**config.mk**
```make
export PLATFORM = asap7
export DESIGN_NAME = stopwatch_display
export DESIGN_NICKNAME = d
export VERILOG_FILES = /design/src/rtl/stopwatch_display_pkg.sv /design/src/rtl/stopwatch_display_bcd_to_seg7.sv /design/src/rtl/stopwatch_display.sv
export SDC_FILE = /design/constraint.sdc
export NUM_CORES = 1
export LEC_CHECK = 0
export ABC_CLOCK_PERIOD_IN_PS = 427
export BUFFER_PORTS_ARGS = -buffer_cell BUFx2_ASAP7_75t_R
export CAP_MARGIN = 15
export CORE_ASPECT_RATIO = 1.4
export CORE_UTILIZATION = 55
export CORNER = TC
export DETAILED_ROUTE_END_ITERATION = 8
export PLACE_DENSITY = 0.85
export RECOVER_POWER = 100
export SLEW_MARGIN = 20
export SYNTH_ARGS = -nofsm -noshare
export SYNTH_HDL_FRONTEND = slang
export SYNTH_SLANG_ARGS = --single-unit
```
**constraint.sdc**
```tcl
# times in ps, capacitances in fF
create_clock -name clk_in -period 427 [get_ports clk_in]
set_input_delay 21.35 -clock clk_in [delete_from_list [all_inputs] [get_ports clk_in]]
set_output_delay 21.35 -clock clk_in [all_outputs]
set_load 1 [all_outputs]
```
**src/rtl/stopwatch_display_pkg.sv**
```systemverilog
// rtl/stopwatch_display_pkg.sv - segment glyphs and digit constants for the stopwatch display
package stopwatch_display_pkg;

    typedef logic [6:0] seg7_t;

    localparam int NUM_DIGITS  = 4;
    localparam int COLON_DIGIT = 2;

    // Active-low, bit 6 = g ... bit 0 = a
    localparam seg7_t SEG_0     = 7'b1000000;
    localparam seg7_t SEG_1     = 7'b1111001;
    localparam seg7_t SEG_2     = 7'b0100100;
    localparam seg7_t SEG_3     = 7'b0110000;
    localparam seg7_t SEG_4     = 7'b0011001;
    localparam seg7_t SEG_5     = 7'b0010010;
    localparam seg7_t SEG_6     = 7'b0000010;
    localparam seg7_t SEG_7     = 7'b1111000;
    localparam seg7_t SEG_8     = 7'b0000000;
    localparam seg7_t SEG_9     = 7'b0010000;
    localparam seg7_t SEG_DASH  = 7'b0111111;
    localparam seg7_t SEG_BLANK = 7'b1111111;

    function automatic logic [3:0] anode_sel(input logic [1:0] digit);
        return ~(4'b0001 << digit);
    endfunction

endpackage

```
**src/rtl/stopwatch_display_bcd_to_seg7.sv**
```systemverilog
// rtl/stopwatch_display_bcd_to_seg7.sv - BCD nibble to active-low seven-segment glyph, dash for 10-15
module bcd_to_seg7
    import stopwatch_display_pkg::*;
(
    input  logic [3:0] bcd,
    output seg7_t      seg
);

    always_comb begin
        seg = SEG_DASH;
        case (bcd)
            4'd0: seg = SEG_0;
            4'd1: seg = SEG_1;
            4'd2: seg = SEG_2;
            4'd3: seg = SEG_3;
            4'd4: seg = SEG_4;
            4'd5: seg = SEG_5;
            4'd6: seg = SEG_6;
            4'd7: seg = SEG_7;
            4'd8: seg = SEG_8;
            4'd9: seg = SEG_9;
            default: seg = SEG_DASH;
        endcase
    end

endmodule

```
**src/rtl/stopwatch_display.sv**
```systemverilog
// rtl/stopwatch_display.sv - 4-digit multiplexed MM:SS display with blink modes; STOPWATCH_DISPLAY_LZB_EN blanks a zero minutes-tens digit
module stopwatch_display
    import stopwatch_display_pkg::*;
#(
    parameter int REFRESH_DIV  = 50000,
    parameter int BLINK_FRAMES = 50
) (
    input  logic        clk_in,
    input  logic        RESET_N,
    input  logic [16:1] Q,
    input  logic        RUNNING,
    input  logic        AT_LIMIT,
    output logic [4:1]  AN,
    output logic [7:1]  SEG,
    output logic        DP
);

    localparam int PW = $clog2(REFRESH_DIV);
    localparam int FW = $clog2(BLINK_FRAMES + 1);

    logic [PW-1:0] presc;
    logic [1:0]    idx;
    logic [15:0]   snap;
    logic [FW-1:0] frame_cnt;
    logic          phase;

    logic          tick;
    logic          wrap;
    logic [3:0]    nibble;
    seg7_t         dec_seg;
    logic [3:0]    an_nxt;
    seg7_t         seg_nxt;
    logic          dp_nxt;

    assign tick   = (presc == PW'(REFRESH_DIV - 1));
    assign wrap   = tick && (idx == 2'(NUM_DIGITS - 1));
    assign nibble = snap[{idx, 2'b00} +: 4];

    bcd_to_seg7 u_dec (
        .bcd (nibble),
        .seg (dec_seg)
    );

    // The tick cycle itself is rendered as an all-off guard so the anode switch never ghosts
    always_comb begin
        an_nxt  = 4'b1111;
        seg_nxt = SEG_BLANK;
        dp_nxt  = 1'b1;
        if (!tick) begin
            an_nxt  = anode_sel(idx);
            seg_nxt = dec_seg;
            if (idx == 2'(COLON_DIGIT) && !AT_LIMIT)
                dp_nxt = RUNNING ? ~phase : 1'b0;
`ifdef STOPWATCH_DISPLAY_LZB_EN
            if (idx == 2'd3 && nibble == 4'd0) begin
                an_nxt  = 4'b1111;
                seg_nxt = SEG_BLANK;
            end
`endif
            if (AT_LIMIT && !phase) begin
                an_nxt  = 4'b1111;
                seg_nxt = SEG_BLANK;
            end
        end
    end

    always_ff @(posedge clk_in or negedge RESET_N) begin
        if (!RESET_N) begin
            presc     <= '0;
            idx       <= 2'd0;
            snap      <= 16'd0;
            frame_cnt <= '0;
            phase     <= 1'b1;
            AN        <= 4'b1111;
            SEG       <= SEG_BLANK;
            DP        <= 1'b1;
        end else begin
            presc <= tick ? '0 : presc + 1'b1;
            if (tick)
                idx <= idx + 2'd1;
            // Snapshot and blink bookkeeping share the frame boundary edge
            if (wrap) begin
                snap <= Q;
                if (frame_cnt == FW'(BLINK_FRAMES - 1)) begin
                    frame_cnt <= '0;
                    phase     <= ~phase;
                end else begin
                    frame_cnt <= frame_cnt + 1'b1;
                end
            end
            AN  <= an_nxt;
            SEG <= seg_nxt;
            DP  <= dp_nxt;
        end
    end

endmodule

```
Word-level counts from Yosys, hierarchy flattened
Memories as Yosys holds them, arrays and structs flattened. Index checks and enable logic that the tools add are counted.

Register bits: 53. Bits in latches: 0. Memory bits (writable): 0. ROM bits: 112. Output and inout port bits: 12. Word-level logic and storage cells: 35. Memories: 1.

Add/subtract/negate cells: 3. $mul: 0. Divide/modulo/power cells: 0. Magnitude comparators: 0. Equality and inequality tests: 4. Shift operators: 2. Multiplexer cells: 9. Bitwise logic cells: 2. Reductions and logical operators: 6.

Memories: (no name shown) (words 16, width 7, rd ports 1, clocked after Yosys merged registers in 0, wr ports 0, line stopwatch_display_bcd_to_seg7.sv:11) `case (bcd)`.

Operators by type and width (number): 16-bit by 1-bit adder with 16-bit output (second input constant) (1); 16-bit equality test (second input constant) (1); 16-bit 2-to-1 mux (1); 16-bit by 5-bit variable part select with 4-bit output (1); 7-bit 2-to-1 mux (2); 4-bit 2-to-1 mux (2); 6-bit by 1-bit adder with 6-bit output (second input constant) (1); 6-bit equality test (second input constant) (1); 6-bit 2-to-1 mux (1); 2-bit equality test (second input constant) (2); 4-bit inverter (1); 1-bit by 2-bit << shifter with 4-bit output (first input constant) (1); 1-bit logical AND (3); 1-bit 2-to-1 mux (3); 2-bit by 1-bit adder with 2-bit output (second input constant) (1); 1-bit zero test (2); 2-bit AND reduction (1); 1-bit inverter (1).

Longest topological paths before layout
Gate-level depths: netlist of run 1.

Depth after elaboration: 4. Gate-level depth with buffers: 7. Gate-level depth less buffers: 5.

Cells and area by module
From an unflattened synthesis of run 1, not the netlist that was laid out.

Cells, all modules: 280. Area, all modules: 40.416 um^2.

Modules (own cells, without submodules): stopwatch_display (times used 1, cells each 253, area each 37.952 um^2); bcd_to_seg7 (times used 1, cells each 27, area each 2.464 um^2).

Least setup slack after synthesis of run 1
No wires, ideal clock.

Kind: flip-flop to flip-flop. Start: register presc[0]. End: register presc[15]. Data arrival time: 292.0 ps. Path slack: 116.5 ps. Cell stages (with the launch flop): 8. Buffers on the path: 2. Clock period less this slack: 310.5 ps. Cells stage by stage: DFFASRHQNx1 -> OR4x1 -> BUFx3 -> OR4x1 -> BUFx3 -> OR4x1 -> XOR2x2 -> AND2x4.

Cells in the longest elaborated chain, start to end: 2.

Ends and longest elaborated chain: start: declaration (line stopwatch_display.sv:21) `logic [PW-1:0] presc;`; start signal: assignment (line stopwatch_display.sv:78) `presc <= tick ? '0 : presc + 1'b1;`; 16-bit by 1-bit adder with 16-bit output or 16-bit equality test (tied branches) (line stopwatch_display.sv:78, stopwatch_display.sv:35); 16-bit 2-to-1 mux (*) (line stopwatch_display.sv:78).

Every way passes the cells marked *; elsewhere a longest branch is shown, timed or not. A chain may end at the register's enable or synchronous reset.

Final worst setup path of run 1
Start: register presc[4]. End: register snap[6].

Cells in the longest elaborated chain, start to end: 2.

Ends and longest elaborated chain: 16-bit equality test (line stopwatch_display.sv:35) `assign tick = (presc == PW'(REFRESH_DIV - 1));`; 1-bit logical AND (line stopwatch_display.sv:36) `assign wrap = tick && (idx == 2'(NUM_DIGITS - 1));`; end signal: assignment (line stopwatch_display.sv:71) `snap <= 16'd0;`; end signal: assignment (line stopwatch_display.sv:83) `snap <= Q;`; end: declaration (line stopwatch_display.sv:23) `logic [15:0] snap;`.

No other way between the ends.

==> impl_metrics.csv, run 1 <==
group,metric,value,unit
status,outcome,"complete, no violations",
floorplan,fp.dieW,9.10,um
clocking,numCtsBuffers,5,
sta,worst-slew-pin-transition,141,ps
clocking,root_buffer,"BUFx2",
critical_path,worstPathRequired,470,ps
detailed_routing,routed_wl,609,um
sta,setup_viol,0,
sta,clock.fmax,2670,MHz
placement,post-dp-hpwl,413,um
critical_path,crit_chain,"INVx1 -> OR5x1 -> OR5x1 -> BUFx3 -> NAND2x1 -> OA21x2",
final_layout,syn_to_final_growth,22.7,%
final_layout,stdcell_area,47.6,um2
grt,grt_pass1_wl,1030,um
pwr,p_leak,35.7,nW
clocking,h-tree-depth,2,
critical_path,end_kind,"flip-flop",
detailed_routing,first_pass_iters,4,
synthesis,yosys.area_share.simple,20.1,%
final_layout,nets,381,
clocking,ctsResizeCount,0,
pwr,ir_drop,1.46,mV
clocking,clk_transition_reported_paths,45,ps
synthesis,yosysUniqueCellTypes,29,
synthesis,syn-cell-area,38.8,um2
grt,grt_usage,7.43,%
synthesis,synth_comb_area_leader,"simple AND/OR/NAND/NOR gates",
synthesis,ys_warn_count,1,
floorplan,die_height,11.9,um
critical_path,path_class,"flip-flop to flip-flop",
synthesis,synth.most_common_cell,"DFFASRHQNx1",
synthesis,syn-instance-count,248,
synthesis,synthAdderAreaFrac,0,%
critical_path,crit_top_cell,"OR5x1",
sta,clock_skew,8.10,ps
detailed_routing,drc,0,
synthesis,ys_ff_latch,53,
synthesis,synthTopCellsByCount,"DFFASRHQNx1, NAND2x1, INVx1, OA21x2, OR3x1",
clocking,tritoncts,"done",
final_layout,multi_input_area,16.0,um2
pwr,powerDensity,3920,nW/um2
clocking,clock_path_buffers,2,
critical_path,cp_data_arrival_time,418,ps
synthesis,yosys.area.top_type,"DFFASRHQNx1",
detailed_routing,drtIter0Drc,61,
sta,slew_headroom,55.8,%
grt,grt_pass1_vias,2440,
floorplan,num_io_pins,32,
synthesis,ys_seq_area_share,51.7,%
synthesis,synthFlopType,"DFFASRHQNx1",
sta,rsz0062_at_grt,"false",
final_layout,fin_util,69.3,%
synthesis,synth_area_per_cell,0.157,um2
floorplan,rows,36,
grt,gr-total-overflow,0,
placement,dpl_cell_area,44.3,um2
synthesis,synthArstFlopShare,100,%
final_layout,fill_cells,339,
floorplan,core,68.8,um2
final_layout,diodes,0,
final_layout,regArea,20.1,um2
synthesis,synth_xor_area_share,5.78,%
clocking,cts_sinks,53,
floorplan,die_area,109,um2
detailed_routing,wl_per_cell,1.40,um
run,cap_violations,0,
synthesis,synth_top_area_share,51.7,%
detailed_routing,vias_per_cell,5.80,
final_layout,drive_above_1_share,35.9,%
placement,gp_congestion,0.513,
critical_path,critPathMaxFanout,33,
synthesis,synth_compound_area_share,15.3,%
sta,min_period,375,ps
grt,grt_max_degree,34,
sta,whs,5.10,ps
sta,hold_viol,0,
critical_path,max_stage_delay,84,ps
critical_path,slowest_stage,"DFFASRHQNx1",
sta,setup-tns-final,0,ps
placement,io_buffers,31,
sta,period_share,87.8,%
min_path,worstHoldPathType,"input pin to asynchronous set/reset pin",
sta,slew_viol_final,0,
detailed_routing,ant_nets,0,
floorplan,initial_core_util,56.5,%
clocking,clkLatencyLatePin,60,ps
critical_path,start_kind,"flip-flop",
synthesis,yosys-top-cells-area,"DFFASRHQNx1, NAND2x1, OA21x2, OAI21x1, XOR2x2",
detailed_routing,via_count,2519,
[metrics by stage]
stage	worst slack, ps	power [W]	cells
4_1_cts	56.8	0.000187	434
5_1_grt	44.0	0.000192	434
3_5_place_dp	63.1	0.000107	391
6_report	52.2	0.000187	434
3_3_place_gp	70.9	0.000107	391
2_1_floorplan	116	0.0000998	300
[layout make-up]
| type | count | share of cell area (%) |
|---|---|---|
| inverter | 28 | 2.57 |
| multi-input combinational | 151 | 33.5 |
| tie | 53 | 4.87 |
| timing repair buffer | 69 | 10.6 |
| sequential | 53 | 42.2 |
| clock inverter | 1 | 0.184 |
| clock buffer | 7 | 1.62 |
| tap | 72 | 4.41 |
[critical path: cells and delay by family (launching register included)]
kind | cells | cell delay (ps)
and+or+nand+nor | 3 | 157
buffers and inverters | 2 | 89
DFF | 1 | 84
AOI/OAI and AO/OA | 1 | 25
[cells by family (layout without fill, tap and decap cells)]
family,after synthesis,after routing
flip-flops,53,53
other,1,53
buffers and inverters,43,105
XOR/XNOR,14,14
AO/OA/AOI/OAI,54,54
AND/OR/NAND/NOR,83,83
[timing repair]
item / CTS / global route
setup endpoints to repair: 0 / 0
hold buffers: 35 / 0
setup buffers: 0 / 0
endpoints found under the hold margin: 36 / 0
[sequential cells by signal, summed over array words and instances, names as in the netlist]
name and count:
snap 16, phase 1, DP 1, idx 2
frame_cnt 6, AN 4, presc 16, SEG 7
[cell usage in the layout, fill, tap and decap left out, types with 2 or more instances in the layout]
master       count
AND3x1           3
AO221x1          2
AND2x2           7
NOR2x1           3
OAI21x1         14
NAND3x1          2
OA211x2          8
XNOR2x2          4
BUFx3            2
OR3x1           17
BUFx10           2
XOR2x2          10
OA21x2          19
OR4x1           12
DFFASRHQNx1     53
OR2x2            4
NAND2x1         30
INVx1           28
AO21x1           8
OR5x1            2
BUFx2           72
TIEHIx1         53
OAI22x1          3
[where the power goes]
part,leakage (nW),switching (W),internal [W],total (W)
registers,8.26,0.000000263,0.0000907,0.0000910
logic,26.4,0.0000100,0.00000823,0.0000183
clock network,1.06,0.0000447,0.0000328,0.0000774
[final timing paths]
| kind | slack (ps) | depth (start not counted) | end | start |
|---|---|---|---|---|
| max | 52 | 6 | snap[6]$_DFFE_PN0P_ | presc[4]$_DFF_PN0_ |
| min | 5 | 3 | SEG[6]$_DFF_PN1_ | RESET_N |
| max reg2reg | 52 | 6 | snap[6]$_DFFE_PN0P_ | presc[4]$_DFF_PN0_ |
| min reg2reg | 59 | 1 | frame_cnt[5]$_DFFE_PN0P_ | frame_cnt[5]$_DFFE_PN0P_ |
| max in group asynchronous | 311 | 4 | presc[10]$_DFF_PN0_ | RESET_N |
| min in group clk_in | 7 | 4 | snap[1]$_DFFE_PN0P_ | Q[2] |
[per-layer routing]
layer  vias to the layer above  track usage [%]  wire [um]
M1                         997                -          -
M2                        1370             14.4        200
M3                         129             16.4        328
M4                          23             3.06         59
M5                           0             2.42         21
M6                           0                0          0
M7                           -                0          0
(Power assumes the default switching activity.)
==> inputs of run 2 (changes only) <==
--- a/config.mk
+++ b/config.mk
@@ -8,12 +8,13 @@
 export ABC_CLOCK_PERIOD_IN_PS = 427
 export BUFFER_PORTS_ARGS = -buffer_cell BUFx2_ASAP7_75t_R
 export CAP_MARGIN = 15
-export CORE_ASPECT_RATIO = 1.4
+export CORE_ASPECT_RATIO = 0.7
 export CORE_UTILIZATION = 55
 export CORNER = TC
 export DETAILED_ROUTE_END_ITERATION = 8
 export PLACE_DENSITY = 0.85
 export RECOVER_POWER = 100
+export SETUP_SLACK_MARGIN = 15.0
 export SLEW_MARGIN = 20
 export SYNTH_ARGS = -nofsm -noshare
 export SYNTH_HDL_FRONTEND = slang
==> run 2 against run 1 <==
  * Clock power barely moved
  * Combinational power about the same
  * Flip-flop and latch count unchanged
  * Setup slack got worse by 3.4 ps
  * Clock skew fell by 1.6 ps
  * Fmax fell by 0.89%
  * First-iteration DRC count up 110%
  * Non-clock buffer count grew 3
  * Worst hold slack got worse by 1.0 ps
  * Sequential power about the same
==> impl_metrics.csv, run 2 (synthesis results as in run 1) <==
group,metric,value,unit
placement,dpl_cell_area,43.7,um2
critical_path,end_kind,"flip-flop",
floorplan,fp.dieW,12.0,um
placement,gp_congestion,0.516,
pwr,ir_drop,1.60,mV
critical_path,cp.depth,6,
pwr,powerDensity,3960,nW/um2
detailed_routing,wl_per_cell,1.55,um
critical_path,crit_family,"simple AND/OR/NAND/NOR gates",
sta,whs,4.07,ps
clocking,numCtsBuffers,5,
final_layout,stdcell_area,47.2,um2
clocking,tritoncts,"done",
final_layout,final_cell_mix,"BUFx2, DFFASRHQNx1, TIEHIx1",
floorplan,die_height,9.03,um
detailed_routing,routed_wl,645,um
clocking,h-tree-depth,2,
critical_path,slowest_stage,"DFFASRHQNx1",
sta,slew_viol_final,0,
final_layout,drive_above_1_share,36.7,%
final_layout,largestRegisters,"presc: 16 flops, snap: 16 flops, SEG: 7 flops",
sta,setup_viol,0,
sta,setup_ws,48.8,ps
detailed_routing,drc,0,
floorplan,initial_core_util,57.6,%
critical_path,cp_data_arrival_time,420,ps
clocking,clock_path_buffers,2,
detailed_routing,drtIter0Drc,126,
critical_path,rrSetupSlack,49,ps
sta,rsz0062_at_grt,"false",
placement,dp_slack,78.4,ps
sta,setup-tns-final,0,ps
final_layout,diodes,0,
detailed_routing,vias_per_cell,6.31,
pwr,total_power,0.000187,W
sta,clock.fmax,2640,MHz
sta,worst-slew-pin-transition,123,ps
status,outcome,"complete, no violations",
placement,post-dp-hpwl,459,um
grt,gr-total-overflow,0,
grt,grt_max_degree,54,
sta,clock_skew,6.50,ps
critical_path,critPathMaxFanout,26,
final_layout,nets,384,
floorplan,core,67.4,um2
floorplan,rows,25,
pwr,p_leak,36.0,nW
placement,io_buffers,31,
sta,slew_headroom,61.6,%
clocking,root_buffer,"BUFx2",
grt,grt_pass1_vias,2387,
run,cap_violations,0,
sta,period_share,88.6,%
sta,min_period,378,ps
final_layout,syn_to_final_growth,21.6,%
critical_path,worst-path-buf-inv,2,
clocking,cts_sinks,53,
clocking,clk_transition_reported_paths,44,ps
detailed_routing,first_pass_iters,4,
min_path,worstHoldPathType,"input pin to asynchronous set/reset pin",
critical_path,max_stage_delay,83,ps
critical_path,r2r_end,"snap[9]$_DFFE_PN0P_",
critical_path,reg2reg_from,"presc[4]$_DFF_PN0_",
grt,grt_pass1_wl,1070,um
sta,hold_viol,0,
floorplan,die_area,109,um2
detailed_routing,ant_nets,0,
critical_path,path_class,"flip-flop to flip-flop",
critical_path,r2r_cells,6,
detailed_routing,via_count,2617,
critical_path,worstPathRequired,468,ps
critical_path,crit_chain,"INVx1 -> OR5x1 -> OR5x1 -> BUFx2 -> NAND2x1 -> OA21x2",
grt,grt_usage,7.59,%
critical_path,crit_top_cell,"OR5x1",
critical_path,start_kind,"flip-flop",
floorplan,num_io_pins,32,
clocking,clkLatencyLatePin,58,ps
final_layout,layout_commonest_cell,"BUFx2",
[run 2: cell types whose count changed in the layout (fill, tap and decap cells not counted)]
| cell | previous run | this run |
|---|---|---|
| BUFx2 | 72 | 77 |
| BUFx3 | 2 | 1 |
| INVx4 | 1 | 0 |
| OR4x1 | 12 | 11 |
| OR4x2 | 0 | 1 |
[run 2: tightest hold or removal path: cells and delay by family]
family	cells	cell delay, ps
buffers and inverters	4	77
[run 2: worst max-delay path by stage]
| stage | start | endpoint |
|---|---|---|
| finish | presc[4]$_DFF_PN0_ | snap[9]$_DFFE_PN0P_ |
| global route | presc[10]$_DFF_PN0_ | snap[4]$_DFFE_PN0P_ |
| CTS | presc[10]$_DFF_PN0_ | snap[13]$_DFFE_PN0P_ |
| detailed placement | presc[10]$_DFF_PN0_ | snap[1]$_DFFE_PN0P_ |
| global placement | presc[10]$_DFF_PN0_ | snap[14]$_DFFE_PN0P_ |
| floorplan | presc[0]$_DFF_PN0_ | presc[15]$_DFF_PN0_ |
[run 2: layout make-up]
class,instances,area (um2)
tie,53,2.32
multi-input combinational,151,16.0
clock buffer,8,0.846
tap,50,1.46
fill,315,20.2
inverter,28,1.22
timing repair buffer,72,5.26
sequential,53,20.1
[run 2: routing by layer]
metal | global-route usage (%) | vias to the layer above | wire [um]
M4 | 2.83 | 21 | 73
M1 | - | 1003 | -
M6 | 0 | 0 | 0
M7 | 0 | - | 0
M5 | 2.21 | 0 | 17
M2 | 17.8 | 1417 | 252
M3 | 14.3 | 176 | 302
[run 2: where the power goes]
part           switching [W]  internal [W]
logic             0.00000997    0.00000835
registers        0.000000291     0.0000907
clock network      0.0000438     0.0000338
[run 2: through the flow]
step / std cells / util (%)
6_report: 415 / 70.0
5_1_grt: 415 / 70.0
4_1_cts: 410 / 69.5
3_5_place_dp: 370 / 64.8
3_3_place_gp: 370 / 64.8
2_1_floorplan: 300 / -
[run 2: repair_timing]
action	in CTS	in global routing
setup buffers	0	0
gates resized for setup	0	0
hold endpoints to repair	16	53
hold buffers	32	3
==> inputs of run 3 (changes only) <==
--- a/config.mk
+++ b/config.mk
@@ -12,7 +12,7 @@
 export CORE_UTILIZATION = 55
 export CORNER = TC
 export DETAILED_ROUTE_END_ITERATION = 8
-export PLACE_DENSITY = 0.85
+export PLACE_DENSITY = 0.74
 export RECOVER_POWER = 100
 export SETUP_SLACK_MARGIN = 15.0
 export SLEW_MARGIN = 20
==> run 3 against run 2 <==
  * Sequential share of layout area grew 0.34 points
  * Power shrank 7.4%
  * Clock skew is 0.36 ps lower
  * Sequential power hardly changed
  * Count of clock-buffer cells in the layout shrank 1
  * Worst hold slack worse by 2.7 ps
  * Critical endpoint is now snap[10]$_DFFE_PN0P_
  * Largest power group unchanged
==> impl_metrics.csv, run 3 (synthesis results as in run 1) <==
group,metric,value,unit
status,outcome,"complete, no violations",
critical_path,cp_data_arrival_time,407,ps
floorplan,fp.dieW,12.0,um
sta,setup_viol,0,
detailed_routing,routed_wl,618,um
clocking,root_buffer,"BUFx2",
floorplan,core,67.4,um2
critical_path,worst-path-buf-inv,1,
pwr,p_leak,35.7,nW
pwr,p_int,0.000121,W
pwr,ir_drop,1.36,mV
critical_path,r2r_cells,6,
grt,gr-total-overflow,0,
final_layout,syn_to_final_growth,20.6,%
detailed_routing,drc,0,
pwr,powerDensity,3700,nW/um2
critical_path,end_kind,"flip-flop",
sta,rsz0062_at_grt,"false",
critical_path,slowest_stage,"OR5x1",
floorplan,die_height,9.03,um
run,cap_violations,0,
clocking,cts_sinks,53,
critical_path,crit_family,"simple AND/OR/NAND/NOR gates",
pwr,netSwitchingFraction,30.2,%
clocking,clkLatencyLatePin,57,ps
clocking,clk_transition_reported_paths,44,ps
final_layout,largestRegisters,"presc: 16 flops, snap: 16 flops, SEG: 7 flops",
pwr,switchingPower,0.0000523,W
grt,grt_max_degree,34,
final_layout,fill_cells,361,
grt,grt_pass1_wl,1060,um
placement,dp_slack,76.6,ps
floorplan,initial_core_util,57.6,%
final_layout,fin_cells,411,
detailed_routing,wl_per_cell,1.50,um
sta,period_share,85.5,%
sta,hold_viol,0,
sta,slew_headroom,46.8,%
critical_path,max_stage_delay,98,ps
sta,min_period,365,ps
pwr,p_clk_share,37.2,%
grt,grt_usage,7.53,%
final_layout,drive_above_1_share,36.0,%
detailed_routing,via_count,2536,
detailed_routing,ant_nets,0,
min_path,worstHoldPathType,"input pin to asynchronous set/reset pin",
sta,slew_viol_final,0,
critical_path,crit_chain,"NAND2x1 -> OR5x1 -> OR5x1 -> BUFx2 -> NAND2x1 -> OA21x2",
placement,dp.cells,371,
critical_path,start_kind,"flip-flop",
placement,gp_congestion,0.550,
final_layout,layout_commonest_cell,"BUFx2",
sta,worst-slew-pin-transition,170,ps
grt,grt_pass1_vias,2344,
critical_path,critPathMaxFanout,14,
sta,clock_skew,6.14,ps
placement,io_buffers,31,
floorplan,die_area,109,um2
detailed_routing,vias_per_cell,6.17,
placement,dpl_cell_area,43.8,um2
final_layout,final_cell_mix,"BUFx2, DFFASRHQNx1, TIEHIx1",
clocking,numCtsBuffers,5,
clocking,clock_path_buffers,2,
sta,whs,1.38,ps
pwr,combPwrFrac,10.3,%
final_layout,nets,381,
critical_path,r2r_end,"snap[10]$_DFFE_PN0P_",
sta,setup-tns-final,0,ps
sta,clock.fmax,2740,MHz
placement,post-dp-hpwl,450,um
clocking,ctsResizeCount,0,
floorplan,rows,25,
final_layout,stdcell_area,46.8,um2
clocking,h-tree-depth,2,
pwr,seqPwrFrac,52.5,%
critical_path,rrSetupSlack,62,ps
sta,setup_ws,61.9,ps
detailed_routing,first_pass_iters,4,
critical_path,worstPathRequired,469,ps
clocking,tritoncts,"done",
critical_path,path_class,"flip-flop to flip-flop",
final_layout,diodes,0,
critical_path,reg2reg_from,"presc[7]$_DFF_PN0_",
floorplan,num_io_pins,32,
detailed_routing,drtIter0Drc,46,
clocking,postCtsSetupBuffers,0,
-- run 3: cell types whose count changed in the layout (fill, tap and decap cells not counted), sizes merged --
cell  previous run  this run
BUF             80        76
-- run 3: repair_timing --
action                                 CTS  global route
endpoints found under the hold margin   35             0
hold buffers                            33             0
setup endpoints to repair                0             0
-- run 3: routing by layer --
metal | global-route usage, % | routed length [um] | vias up | part of all wire [%]
M7 | 0 | 0 | - | 0
M6 | 0 | 0 | 0 | 0
M5 | 1.69 | 8 | 0 | 1.3
M4 | 3.22 | 64 | 13 | 10
M3 | 13.8 | 277 | 133 | 45
M2 | 18.2 | 267 | 1394 | 43
M1 | - | - | 996 | -
-- run 3: per-stage QoR --
step / utilization, % / power (W)
2_1_floorplan: - / 0.0000998
5_1_grt: 69.4 / 0.000179
6_report: 69.4 / 0.000173
3_3_place_gp: 65.0 / 0.000107
4_1_cts: 69.5 / 0.000174
3_5_place_dp: 65.0 / 0.000107
-- run 3: how the worst max path moves through the flow --
stage	startpoint	cells past startpoint	to
2_1_floorplan	presc[0]$_DFF_PN0_	7	presc[15]$_DFF_PN0_
4_1_cts	presc[10]$_DFF_PN0_	5	frame_cnt[0]$_DFFE_PN0P_
3_3_place_gp	presc[10]$_DFF_PN0_	6	snap[13]$_DFFE_PN0P_
5_1_grt	presc[7]$_DFF_PN0_	6	snap[9]$_DFFE_PN0P_
6_report	presc[7]$_DFF_PN0_	6	snap[10]$_DFFE_PN0P_
3_5_place_dp	presc[10]$_DFF_PN0_	5	frame_cnt[0]$_DFFE_PN0P_
-- run 3: power groups by stage --
stage | combinational (W) | clock (W) | sequential [W]
after detailed placement | 0.0000127 | 0 | 0.0000946
after floorplan | 0.00000526 | 0 | 0.0000946
after CTS | 0.0000177 | 0.0000656 | 0.0000910
after global placement | 0.0000126 | 0 | 0.0000946
after global routing | 0.0000190 | 0.0000687 | 0.0000910
final | 0.0000178 | 0.0000644 | 0.0000910
-- run 3: worst register-to-register path, stage by stage (launching register included) --
cell	delay [ps]
DFFASRHQNx1	84
NAND2x1	14
OR5x1	56
OR5x1	98
BUFx2	59
NAND2x1	19
OA21x2	23
-- run 3: cell type report --
type | count | area (um2) | share of cell area, %
Sequential cell | 53 | 20.1 | 42.9
Multi-Input combinational cell | 151 | 16.0 | 34.2
Tie cell | 53 | 2.32 | 4.95
Timing Repair Buffer | 69 | 5.12 | 10.9
Inverter | 28 | 1.22 | 2.62
Tap cell | 50 | 1.46 | 3.11
Clock buffer | 7 | 0.612 | 1.31
